File: config.mk
export PLATFORM = asap7
export DESIGN_NAME = tank_sprite_fetch
export DESIGN_NICKNAME = d
export VERILOG_FILES = /design/src/rtl/tank_sprite_fetch.sv
export SDC_FILE = /design/constraint.sdc
export NUM_CORES = 1
export LEC_CHECK = 0
export ABC_AREA = 1
export BUFFER_PORTS_ARGS = -buffer_cell BUFx2_ASAP7_75t_R
export CORE_ASPECT_RATIO = 2
export CORE_MARGIN = 1
export CORE_UTILIZATION = 35
export CORNER = TC
export CTS_BUF_LIST = BUFx8_ASAP7_75t_R
export DETAILED_ROUTE_END_ITERATION = 8
export GPL_TIMING_DRIVEN = 0
export HOLD_SLACK_MARGIN = 6.0
export SLEW_MARGIN = 20
export SYNTH_ARGS = -nofsm -noshare
export SYNTH_HDL_FRONTEND = slang
export SYNTH_SLANG_ARGS = --single-unit
File: constraint.sdc
# times in ps, capacitances in fF
create_clock -name Clk -period 315 [get_ports Clk]
set_input_delay 31.5 -clock Clk [delete_from_list [all_inputs] [get_ports Clk]]
set_output_delay 31.5 -clock Clk [all_outputs]
set_load 0.5 [all_outputs]
File: src/rtl/tank_sprite_fetch.sv
// Per-pixel tank sprite fetch: per-frame position/heading latch, rotated ROM address, registered palette index.
// Define TANK_HIT_FLASH_EN to build the hit-flash counter that substitutes FLASH_IDX on opaque pixels.
module tank_sprite_fetch #(
  parameter int SPR_S        = 32,
  parameter int ADDR_W       = 10,
  parameter int TRANSP_IDX   = 0,
  parameter int FLASH_FRAMES = 16,
  parameter int FLASH_IDX    = 11
) (
  input  logic              Clk,
  input  logic              Reset,
  input  logic              pix_ce,
  input  logic              frame_start,
  input  logic [9:0]        DrawX,
  input  logic [9:0]        DrawY,
  input  logic [9:0]        tank_x,
  input  logic [9:0]        tank_y,
  input  logic [1:0]        tank_dir,
  input  logic              hit,
  output logic [ADDR_W-1:0] rom_addr,
  input  logic [3:0]        rom_data,
  output logic [3:0]        pix_index,
  output logic              pix_opaque
);

  localparam int OFF_W = $clog2(SPR_S);

  logic [9:0]       sx, sy;
  logic [1:0]       sdir;
  logic             shadow_valid;
  logic             in_box1;
  logic             in_box;
  logic [OFF_W-1:0] lx, ly, rx, ry;
  logic [3:0]       out_index;

  // Shadow copy of the tank pose, refreshed only at vertical blank so the sprite never tears.
  always_ff @(posedge Clk) begin
    if (Reset) begin
      sx           <= '0;
      sy           <= '0;
      sdir         <= '0;
      shadow_valid <= 1'b0;
    end else if (frame_start) begin
      sx           <= tank_x;
      sy           <= tank_y;
      sdir         <= tank_dir;
      shadow_valid <= 1'b1;
    end
  end

  // Box test uses 11-bit sums so a sprite hanging off the right/bottom edge clips instead of wrapping.
  always_comb begin
    in_box = shadow_valid &&
             ({1'b0, DrawX} >= {1'b0, sx}) && ({1'b0, DrawX} < ({1'b0, sx} + 11'(SPR_S))) &&
             ({1'b0, DrawY} >= {1'b0, sy}) && ({1'b0, DrawY} < ({1'b0, sy} + 11'(SPR_S)));
    lx = OFF_W'(DrawX - sx);
    ly = OFF_W'(DrawY - sy);
    rx = lx;
    ry = ly;
    case (sdir)
      2'd1: begin
        rx = ly;
        ry = OFF_W'(SPR_S - 1) - lx;
      end
      2'd2: begin
        rx = OFF_W'(SPR_S - 1) - lx;
        ry = OFF_W'(SPR_S - 1) - ly;
      end
      2'd3: begin
        rx = OFF_W'(SPR_S - 1) - ly;
        ry = lx;
      end
      default: ;
    endcase
  end

  always_ff @(posedge Clk) begin
    if (Reset) begin
      rom_addr <= '0;
      in_box1  <= 1'b0;
    end else if (pix_ce) begin
      in_box1 <= in_box;
      if (in_box)
        rom_addr <= ADDR_W'(ry) * ADDR_W'(SPR_S) + ADDR_W'(rx);
    end
  end

`ifdef TANK_HIT_FLASH_EN
  localparam int FLASH_W = $clog2(FLASH_FRAMES + 1);

  logic [FLASH_W-1:0] flash_cnt;

  // A hit reloads the counter even on the frame_start that would otherwise decrement it.
  always_ff @(posedge Clk) begin
    if (Reset)
      flash_cnt <= '0;
    else if (hit)
      flash_cnt <= FLASH_W'(FLASH_FRAMES);
    else if (frame_start && (flash_cnt != '0))
      flash_cnt <= flash_cnt - 1'b1;
  end

  always_comb begin
    out_index = rom_data;
    if ((flash_cnt != '0) && flash_cnt[0])
      out_index = 4'(FLASH_IDX);
  end
`else
  logic unused_hit;
  assign unused_hit = hit;

  always_comb begin
    out_index = rom_data;
  end
`endif

  // Transparency always follows the ROM value, even while the flash colour is substituted.
  always_ff @(posedge Clk) begin
    if (Reset) begin
      pix_index  <= '0;
      pix_opaque <= 1'b0;
    end else if (pix_ce) begin
      pix_index  <= out_index;
      pix_opaque <= in_box1 && (rom_data != 4'(TRANSP_IDX));
    end
  end

endmodule

Yosys cells after proc, flatten, opt, wreduce, memory -nomap -nowiden
Index checks and enable logic that the tools add are counted. Widths: inputs -> output; s select.

Flip-flop bits (word level): 39. Bits of input ports: 51. Output and inout port bits: 15. Word-level logic and storage cells: 31.

$add $sub $neg: 7. $lt $le $gt $ge: 4. Eq/ne operators: 3. Multiplexer cells: 2. Reduce and logical (&&, ||, !) cells: 7.

Operators with widths (number): $pmux 5 s3 (2); $add 10x6->11 const B (2); $lt 10x11->1 (2); $ge 10x10->1 (2); $add 10x5->10 (1); $sub 5x5->5 (2); $sub 5x5->5 const A (2); $logic_and 1x1->1 (5); $eq 2x2->1 const B (2); $reduce_bool 4->1 (1); $eq 2x1->1 const B (1); $reduce_and 2->1 (1).

Logic depth before layout (Yosys ltp)
Gate-level depths: netlist of the first run.

Word-level depth: 6. Mapped depth: 14. Gate-level depth less buffers: 13.

Least setup slack after synthesis of the first run
OpenSTA, ideal clock, no wires.

Path type: flip-flop to flip-flop. Start: register sx[0]. End: register rom_addr[5]. Setup time: 6.3 ps. Data arrival time: 334.4 ps. Data required time: 308.7 ps. Path slack: -25.7 ps. Cell stages (with the launch flop): 15. Path buffers: 1. Period minus slack after synthesis: 340.7 ps. Cells stage by stage: DFFHQNx1 -> NOR2x1 -> FAx1 -> INVx1 -> FAx1 -> NOR2x1 -> OAI21x1 -> INVx1 -> OAI21x1 -> AOI21x1 -> OAI21x1 -> NOR3x2 -> BUFx12f -> OAI21x1 -> NOR2x2.

Word-level cells in the longest chain between the ends: 6. Elaborated cells between the ends (all ways): 13. Classes of those cells: add/sub: 4; order compare: 2; mux: 2; reduce/logical: 5.

Ends and longest elaborated chain: start, declared (RTL line 28) `logic [9:0] sx, sy;`; start signal, assigned (RTL line 44) `sx <= tank_x;`; branches (longest 6 deep; another with $add 10x5->10); end signal, assigned (RTL line 84) `rom_addr <= ADDR_W'(ry) * ADDR_W'(SPR_S) + ADDR_W'(rx);`; end, declared (RTL line 20) `output logic [ADDR_W-1:0] rom_addr,`.

Parallel ways; which one is timed is not known. A chain may end at the register's enable or synchronous reset.

Worst setup path in the final report of the first run
Same ends and word-level chain as after synthesis.

==> metrics.txt, run 1 <==
M3 Usage GRT 16.2%; Top Usage Layer GRT M3; sw power 152 uW; Setup Crit Path Kind reg2reg; Post-Route WL 1030 um; largest family of logic cells by synthesized area simple AND/OR/NAND/NOR gates; Residual DRC 0; Compound-Gate Fraction of Synth Area 25.2%; TritonRoute pass-1 iters 4; xor/xnor share of the synthesized area 9.85%; IO Pins 66; post-synthesis sequential area ratio 23.3%; Clock Latency Late Sink 49 ps; hold path cells 2; number of diodes 0; critical path arrival 388 ps; Routed wire per std cell 1.66 um; Setup crit start kind flop; violated checks negative setup slack; Period Utilization, post-route 109%; vias 3,424; clk buf depth 2; Sequential Power Share 35.6%; Max transition margin 69.7%; dpl cell area 57.0 um2; hold_sp rom_data[3]; M4 usage 1.50%; crit path capture type flop; Starting DRT DRC Count 39; share of cells above drive strength 1 47.7%; final worst path period need 344 ps; Initial Util 35.7%; detailed placer's ending HPWL 838 um; worst-margin pin slew 97.0 ps; DP Cell Count 594; total power 451 uW; Routed Antenna Nets 0; Fin. Hold Viols 0; setup violators final 11; Max-Cap Viols 0; switch share 33.8%; CTS clk-pin slew, worst paths 15 ps; Static Leak 48.3 nW; f_max 2.91 GHz; CTS tree built; number of global-route vias before repair 3,616; simple-gate share of the synthesized area 28.3%; YS warnings 1; Root Driver BUFx8; Pwr Density 7500 nW/um2; largest cells by area after synthesis DFFHQNx1, XOR2x2, NOR2x1; Register-to-Register Path Depth 14; gr ovfl total 0; final core utilization 43.9%; die width 10.4 um; die area 194 um2; Worst Skew 2.61 ps; Yosys cell types 32; pin count of the biggest net entering global routing 12; port buffer count 63; CP max FO 5; combinational power share 40.5%; htree depth 2; WHS 7.87 ps; core box area 137 um2; CP required 359 ps; M2 Usage GRT 11.3%; Syn Area/Cell 0.119 um2; final instance area 60.1 um2; post-synthesis adder-cell area fraction 2.75%; pins over their slew limit 0; Max IR drop VDD 2.03 mV; Vias/cell 5.50; # rows 61; Area growth syn-to-layout 23.1%; Final #Nets 555; #FFs+latches synth 39; global-route wire length before repair 1650 um; Reg2Reg Launch Point sx[0]$_SDFFE_PP0P_; cell taking the most area after synthesis DFFHQNx1; fin cells 623; status complete, but fails checks; Crit. Startpoint sx[0]$_SDFFE_PP0P_; synthesized cell area 48.8 um2; RSZ-0062 raised after global routing true; Yosys top cell area share 23.3%; clock share of power 23.9%; total CTS buffers 5; Clock Sinks 39; Die Y-Extent 18.7 um; Total GRT Usage 6.74%; syn nets 464; synthesized instance count 409; Hold Path Class in2reg; gpl congestion 0.542; Final Worst Setup Slack -28.6 ps; cell internal pwr 299 uW
-- state kept, by name, summed over array words and instances, names as in the netlist --
register / cells
rom_addr: 10
sx: 10
sy: 10
pix_index: 4
sdir: 2
in_box1: 1
pix_opaque: 1
shadow_valid: 1
-- cell usage after synthesis (all sizes together) --
master   n
OA21    33
OR4      1
AND2    17
OAI21   34
AOI21   19
NAND2   33
OR2      1
NOR3     4
MAJ      4
NAND3    7
INV     72
XNOR2    4
OA211   11
OAI22    1
NOR2    64
BUF     19
OR5      1
XOR2    26
DFFHQN  39
AO21    15
FA       4
-- cells by family after synthesis --
logic type,Yosys count
AO/OA/AOI/OAI,113
flip-flops,39
buffers and inverters,91
AND/OR/NAND/NOR,128
adder cells (fa/ha/maj),8
XOR/XNOR,30
-- layer usage --
layer | part of all wire (%) | wire (um) | vias to the layer above
M4 | 4.2 | 43 | 41
M5 | 6.4 | 66 | 0
M1 | - | - | 1453
M3 | 57 | 585 | 108
M7 | 0 | 0 | -
M6 | 0 | 0 | 0
M2 | 33 | 336 | 1822
-- cell type report --
type / instances / area, um2
fill: 770 / 76.8
multi-input combinational: 280 / 32.7
sequential: 39 / 11.4
timing repair buffer: 83 / 6.25
tap: 122 / 3.56
inverter: 72 / 3.30
buffer: 19 / 1.90
clock buffer: 5 / 0.875
clock inverter: 3 / 0.146
-- through the flow --
step / worst slack (ps) / TNS (ps)
after detailed placement: -53.3 / -546
after global placement: -48.2 / -493
after floorplan: -20.4 / -186
final: -28.6 / -293
after global routing: -46.1 / -484
after CTS: -31.3 / -318
-- critical path, stage by stage (launching register included) --
cell      delay (ps)
DFFHQNx1          57
NOR2x1            17
FAx1              22
INVx1             21
FAx1              35
NOR2x1            19
OAI21x1           19
INVx1             14
OAI21x1           15
AOI21x1           11
OAI21x1           22
NOR3x2            26
BUFx12f           26
OAI21x1           19
NOR2x2            11
-- final timing paths --
check                                                  to  slack (ps)
worst max-delay path             rom_addr[5]$_SDFFE_PP0P_         -29
worst min-delay path            pix_index[3]$_SDFFE_PP0P_           8
worst max register to register   rom_addr[5]$_SDFFE_PP0P_         -29
worst min register to register  shadow_valid$_SDFFE_PP0P_          55
-- power by group through the flow --
stage	combinational [mW]	clock, mW	sequential [mW]
after global routing	0.191	0.115	0.161
after global placement	0.174	0	0.166
after CTS	0.182	0.111	0.161
final	0.183	0.108	0.161
after detailed placement	0.175	0	0.166
after floorplan	0.146	0	0.165
-- placed cells by master (no fill, tap or decap) --
cell type,instances
OAI21x1,34
AO21x1,15
BUFx2,85
OR2x2,1
NAND2x1,28
BUFx12f,2
OR5x1,1
OR4x1,1
XNOR2x2,4
NAND3x2,2
INVx2,3
XOR2x2,26
INVx3,1
INVx4,2
NAND3x1,6
BUFx6f,2
NOR2x2,21
NOR3x2,2
NOR2x1,43
BUFx3,13
NOR3x1,2
NAND2x2,5
OAI22x1,1
DFFHQNx1,39
MAJx2,4
AOI21x1,19
FAx1,4
BUFx8,5
OA211x2,11
OA21x2,33
AND2x4,1
AND2x2,16
INVx1,69
-- what timing repair did --
item	in CTS	in global routing
resized for setup	3	3
setup buffers	6	3
pin swaps	6	4
endpoints found under the hold margin	8	2
setup endpoints to repair	11	11
hold buffers	8	2
gates cloned	1	1
Power figures use the tool's default switching activity.
==> inputs of run 2 (changes only) <==
--- a/config.mk
+++ b/config.mk
@@ -7,11 +7,12 @@
 export LEC_CHECK = 0
 export ABC_AREA = 1
 export BUFFER_PORTS_ARGS = -buffer_cell BUFx2_ASAP7_75t_R
-export CORE_ASPECT_RATIO = 2
+export CORE_ASPECT_RATIO = 1.5
 export CORE_MARGIN = 1
 export CORE_UTILIZATION = 35
 export CORNER = TC
 export CTS_BUF_LIST = BUFx8_ASAP7_75t_R
+export CTS_CLUSTER_SIZE = 8
 export DETAILED_ROUTE_END_ITERATION = 8
 export GPL_TIMING_DRIVEN = 0
 export HOLD_SLACK_MARGIN = 6.0
==> metrics.txt, run 2 (synthesis gave the netlist of run 1 again) <==
pins over their slew limit 0 (unchanged); Fin. Hold Viols 0 (unchanged); Setup Crit Path Kind reg2reg (unchanged); Total GRT Usage 6.56% (was 6.74%); CP max stage cell DFFHQNx1 (unchanged); Fill cells 760 (was 770); CP max FO 5 (unchanged); CTS clk-pin slew, worst paths 15 ps (about the same); M3 Usage GRT 15.4% (was 16.2%); clk buf depth 2 (unchanged); violated checks negative setup slack (unchanged); Root Driver BUFx8 (unchanged); CTS tree built (unchanged); Static Leak 47.6 nW (was 48.3 nW); Starting DRT DRC Count 33 (was 39); Top Usage Layer GRT M3 (unchanged); hold path cells 2 (unchanged); Register-to-Register Path Depth 14 (unchanged); Place WS -45.5 ps (was -53.3 ps); worst-margin pin slew 89.2 ps (was 97.0 ps); f_max 2.93 GHz (was 2.91 GHz); Setup crit start kind flop (unchanged); Routed wire per std cell 1.66 um (about the same); registers with the most flip-flops rom_addr (10), sx (10), sy (10) (unchanged); Final Worst Setup Slack -25.8 ps (was -28.6 ps); detailed placer's ending HPWL 808 um (was 838 um); gr ovfl total 0 (unchanged); commonest cells after routing, fill and taps aside BUFx2, INVx1, NOR2x1 (unchanged); Routed Antenna Nets 0 (unchanged); Max transition margin 72.1% (was 69.7%); core box area 138 um2 (was 137 um2); CP required 358 ps (was 359 ps); IO Pins 66 (unchanged); commonest non-fill, non-tap cell in the layout BUFx2 (unchanged); RSZ-0062 raised after global routing true (unchanged); total power 444 uW (was 451 uW); Max IR drop VDD 1.95 mV (was 2.03 mV); Clock Sinks 39 (unchanged); number of diodes 0 (unchanged); final core utilization 42.9% (was 43.9%); total CTS buffers 5 (unchanged); Pwr Density 7530 nW/um2 (was 7500 nW/um2); critical path arrival 384 ps (was 388 ps); gpl congestion 0.528 (was 0.542); M3 routed WL 548 um (was 585 um); status complete, but fails checks (unchanged); Area growth syn-to-layout 20.7% (was 23.1%); Hold Path Class in2reg (unchanged); Final #Nets 547 (was 555); number of global-route vias before repair 3,501 (was 3,616); Worst Skew 2.18 ps (was 2.61 ps); # rows 53 (was 61); Die Y-Extent 16.5 um (was 18.7 um); die width 11.6 um (was 10.4 um); WHS 7.94 ps (was 7.87 ps); vias 3,383 (was 3,424); Residual DRC 0 (unchanged); most used cell, CP OAI21x1 (unchanged); Initial Util 35.5% (was 35.7%); Clock Latency Late Sink 48 ps (was 49 ps); wl on M2 341 um (was 336 um); M4 wire len 48 um (was 43 um); M2 Usage GRT 12.0% (was 11.3%); Period Utilization, post-route 108% (was 109%); M4 usage 1.19% (was 1.50%); global-route wire length before repair 1570 um (was 1650 um); crit path capture type flop (unchanged); final worst path period need 341 ps (was 344 ps); Post-Route WL 991 um (was 1030 um); setup violators final 11 (unchanged); TritonRoute pass-1 iters 5 (was 4); htree depth 2 (unchanged); Crit path largest cell delay 57 ps (about the same); CP Cell Sequence NOR2x1 > FAx1 > INVx1 > FAx1 > NOR2x1 > OAI21x1 > INVx1 > OAI21x1 > AOI21x1 > OAI21x1 > NOR3x2 > BUFx12f > OAI21x1 > NOR2x2 (unchanged); setup tns final -246 ps (was -293 ps); pin count of the biggest net entering global routing 11 (was 12); Max-Cap Viols 0 (unchanged); port buffer count 63 (unchanged); Vias/cell 5.67 (was 5.50); die area 192 um2 (was 194 um2); share of cells above drive strength 1 46.8% (was 47.7%)
## run 2: cell types whose count changed in the layout (fill, tap and decap cells not counted)
cell   previous run  this run
INVx2             3         2
INVx1            69        68
BUFx3            13        11
BUFx2            85        79
## run 2: critical path: cells and delay by family, from the launching register on
family	cells	cell delay, ps
AOI/OAI and AO/OA	5	86
and+or+nand+nor	4	72
buffers and inverters	3	60
adders and majority gates	2	57
DFF	1	57
## run 2: area by class of cell
cell class	instances	area [um2]	area share, %
clock inverter	1	0.0437	0.0742
inverter	72	3.30	5.59
tap	106	3.09	5.24
sequential	39	11.4	19.3
timing repair buffer	75	5.64	9.57
buffer	19	1.90	3.21
multi-input combinational	280	32.7	55.5
clock buffer	5	0.875	1.48
## run 2: routing by layer
layer / vias to the layer above / share of wire [%]
M2: 1801 / 34
M5: 2 / 5.0
M6: 0 / 0.20
M3: 104 / 55
M4: 42 / 4.8
M7: - / 0
M1: 1434 / -
## run 2: repair_timing
item                       in CTS  in global routing
hold buffers                    3                  1
setup buffers                   5                  2
hold endpoints to repair        3                  1
cloned                          2                  0
pin swaps                       7                  1
setup endpoints to repair      11                 11
resized for setup               5                  1
## run 2: report_power, final
group	leakage (nW)	switching [mW]	internal (mW)
logic	37.6	0.0939	0.0860
clock network	1.22	0.0485	0.0547
registers	8.77	0.00550	0.155
## run 2: final timing paths
path,start,end,slack (ps)
worst max-delay path,sx[0]$_SDFFE_PP0P_,rom_addr[5]$_SDFFE_PP0P_,-26
worst min-delay path,tank_x[1],sx[1]$_SDFFE_PP0P_,8
worst max register to register,sx[0]$_SDFFE_PP0P_,rom_addr[5]$_SDFFE_PP0P_,-26
worst min register to register,shadow_valid$_SDFFE_PP0P_,shadow_valid$_SDFFE_PP0P_,55
## run 2: per-stage QoR
step	cell area (um2)	std cells
after detailed placement	56.5	578
after global routing	59.0	597
after global placement	56.5	578
after floorplan	48.8	409
final	59.0	597
after CTS	58.7	594
==> inputs of run 3 (changes only) <==
--- a/config.mk
+++ b/config.mk
@@ -5,7 +5,6 @@
 export SDC_FILE = /design/constraint.sdc
 export NUM_CORES = 1
 export LEC_CHECK = 0
-export ABC_AREA = 1
 export BUFFER_PORTS_ARGS = -buffer_cell BUFx2_ASAP7_75t_R
 export CORE_ASPECT_RATIO = 1.5
 export CORE_MARGIN = 1
@@ -14,7 +13,6 @@
 export CTS_BUF_LIST = BUFx8_ASAP7_75t_R
 export CTS_CLUSTER_SIZE = 8
 export DETAILED_ROUTE_END_ITERATION = 8
-export GPL_TIMING_DRIVEN = 0
 export HOLD_SLACK_MARGIN = 6.0
 export SLEW_MARGIN = 20
 export SYNTH_ARGS = -nofsm -noshare
==> metrics.txt, run 3 <==
status complete, but fails checks (unchanged); violated checks negative setup slack (unchanged); most used cell, CP FAx1 (was OAI21x1); f_max 2.61 GHz (was 2.93 GHz); synthesized cell area 40.6 um2 (was 48.8 um2); # rows 48 (was 53); gpl congestion 0.566 (was 0.528); Total GRT Usage 6.28% (was 6.56%); vias 3,015 (was 3,383); cell internal pwr 313 uW (was 296 uW); global-route wire length before repair 1310 um (was 1570 um); clk buf depth 2 (unchanged); Routed wire per std cell 1.57 um (was 1.66 um); htree depth 2 (unchanged); Root Driver BUFx8 (unchanged); final worst path period need 382 ps (was 341 ps); Fin. Hold Viols 0 (unchanged); CP Cell Sequence NOR2x1 > FAx1 > INVx1 > FAx1 > MAJx2 > AO21x1 > AND3x1 > OA31x2 > OR5x1 > BUFx6f > OA211x2 > AO31x2 (was NOR2x1 > FAx1 > INVx1 > FAx1 > NOR2x1 > OAI21x1 > INVx1 > OAI21x1 > AOI21x1 > OAI21x1 > NOR3x2 > BUFx12f > OAI21x1 > NOR2x2); Max-Cap Viols 0 (unchanged); Syn Area/Cell 0.130 um2 (was 0.119 um2); Static Leak 44.4 nW (was 47.6 nW); total CTS buffers 5 (unchanged); Crit path largest cell delay 59 ps (was 57 ps); number of diodes 0 (unchanged); Top delay family on crit path compound AO/OA/AOI/OAI gates (unchanged); Async SR Flop Fraction 0% (unchanged); Post-CTS Hold Buffers 0 (was 3); Setup crit start kind flop (unchanged); sw power 126 uW (was 148 uW); Fill cells 627 (was 760); IO Pins 66 (unchanged); synthesized instance count 312 (was 409); CP required 361 ps (was 358 ps); largest cells by area after synthesis DFFHQNx1, OA211x2, NAND2x1 (was DFFHQNx1, XOR2x2, NOR2x1); gr ovfl total 0 (unchanged); CTS clk-pin slew, worst paths 18 ps (was 15 ps); clock share of power 28.6% (was 23.3%); Routed Antenna Nets 0 (unchanged); pin count of the biggest net entering global routing 46 (was 11); cell taking the most area after synthesis DFFHQNx1 (unchanged); Max transition margin 38.3% (was 72.1%); die width 10.8 um (was 11.6 um); switch share 28.6% (was 33.3%); Setup Crit Path Kind reg2reg (unchanged); Final #Nets 470 (was 547); Sequential Power Share 37.3% (was 36.2%); Buf/Inv on CP 2 (was 3); Post-synth top cells DFFHQNx1, INVx1, OA211x2 (was INVx1, NOR2x1, DFFHQNx1); commonest cells after routing, fill and taps aside BUFx2, BUFx3, DFFHQNx1 (was BUFx2, INVx1, NOR2x1); Initial Util 35.8% (was 35.5%); Max IR drop VDD 2.74 mV (was 1.95 mV); Hold Path Class in2reg (unchanged); core box area 113 um2 (was 138 um2); commonest non-fill, non-tap cell in the layout BUFx2 (unchanged); Clock Latency Late Sink 49 ps (was 48 ps); registers with the most flip-flops rom_addr (10), sx (10), sy (10) (unchanged); detailed placer's ending HPWL 653 um (was 808 um); RSZ-0062 raised after global routing true (unchanged); #FFs+latches synth 39 (unchanged); Starting DRT DRC Count 82 (was 33); CTS tree built (unchanged); multi-input logic area 25.3 um2 (was 32.7 um2); Period Utilization, post-route 121% (was 108%); crit path capture type flop (unchanged); port buffer count 64 (was 63); Post-Route WL 802 um (was 991 um); Area growth syn-to-layout 28.2% (was 20.7%); critical path arrival 428 ps (was 384 ps); number of global-route vias before repair 2,962 (was 3,501); combinational power share 34.1% (was 40.5%); syn nets 367 (was 464); Final Worst Setup Slack -67.5 ps (was -25.8 ps); Worst Skew 1.96 ps (was 2.18 ps); CP max stage cell OR5x1 (was DFFHQNx1); Die Y-Extent 15.2 um (was 16.5 um); Sequential Area 11.4 um2 (unchanged); Yosys top cell area share 28.0% (was 23.3%); CP max FO 5 (unchanged); Clock Sinks 39 (unchanged); Top FF cell, synth DFFHQNx1 (unchanged); worst-margin pin slew 198 ps (was 89.2 ps); setup violators final 11 (unchanged); pins over their slew limit 0 (unchanged); post-synthesis sequential area ratio 28.0% (was 23.3%); die area 164 um2 (was 192 um2); total power 439 uW (was 444 uW); Pwr Density 8440 nW/um2 (was 7530 nW/um2); YS warnings 1 (unchanged); Yosys cell types 34 (was 32); WHS 13.3 ps (was 7.94 ps); Vias/cell 5.89 (was 5.67); Residual DRC 0 (unchanged); share of cells above drive strength 1 58.7% (was 46.8%); TritonRoute pass-1 iters 2 (was 5)
[run 3: cell types whose count changed in the layout (fill, tap and decap cells not counted), sizes merged, moves of 9 or more]
cell,previous run,this run
NOR2,64,11
OAI21,34,2
INV,73,42
OA211,11,38
BUF,99,123
AOI21,19,2
OA21,33,16
XOR2,26,15
AND2,17,7
AOI211,0,10
XNOR2,4,13
[run 3: path summary, 6_finish.rpt]
kind / start / to / slack (ps) / cells after the start
setup / recovery: sx[0]$_SDFFE_PP0P_ / rom_addr[9]$_SDFFE_PP0P_ / -67 / 12
hold / removal: tank_dir[1] / sdir[1]$_SDFFE_PP0P_ / 13 / 2
setup reg to reg: sx[0]$_SDFFE_PP0P_ / rom_addr[9]$_SDFFE_PP0P_ / -67 / 12
hold reg to reg: shadow_valid$_SDFFE_PP0P_ / shadow_valid$_SDFFE_PP0P_ / 53 / 1
[run 3: cells by family after synthesis]
family | after synthesis | synth area share, %
compound gates | 98 | 29.6
xor+xnor | 28 | 11.1
fa+ha+maj | 16 | 5.89
buf+inv | 61 | 9.70
flops | 39 | 28.0
simple gates | 70 | 15.7
[run 3: power by group through the flow]
stage                     Sequential (mW)  Clock (mW)  Combinational (mW)
after floorplan                     0.167           0               0.112
after global placement              0.169           0               0.147
after detailed placement            0.169           0               0.148
after CTS                           0.164       0.128               0.150
after global routing                0.164       0.132               0.157
final                               0.164       0.125               0.150
[run 3: what timing repair did]
action	in CTS	in global routing
pin swaps	9	2
setup buffers	2	2
resized for setup	6	0
setup endpoints to repair	11	11
gates cloned	1	0
[run 3: per-stage QoR]
stage | instances | setup WS [ps] | TNS [ps] | utilization, % | instance area [um2]
floorplan | 312 | -72.4 | -772 | - | 40.6
global placement | 499 | -67.8 | -725 | 44.2 | 50.1
detailed placement | 499 | -70.3 | -748 | 44.2 | 50.1
CTS | 510 | -70.0 | -737 | 45.7 | 51.8
global route | 512 | -79.4 | -844 | 45.9 | 52.0
finish | 512 | -67.5 | -706 | 45.9 | 52.0
[run 3: metal layers]
layer	vias up	routed length, um	share of wire, %	global-route usage, %
M7	-	0	0	0
M6	0	0	0	0
M5	0	56	7.0	3.25
M4	42	56	7.0	2.21
M3	119	403	50	12.9
M2	1586	285	36	12.2
M1	1268	-	-	-
[run 3: worst reg2reg max path: cells and delay by family (launching register included)]
kind            cells  stage delay [ps]
compound gates      4               99
fa+ha+maj           3               82
buf+inv             2               48
flops               1               57
simple gates        3               94
[run 3: layout make-up]
cell class,instances,share of cell area [%]
Sequential cell,39,21.9
Timing Repair Buffer,117,18.2
Clock buffer,6,2.02
Clock inverter,2,0.364
Multi-Input combinational cell,212,48.7
Tap cell,96,5.38
Inverter,40,3.45
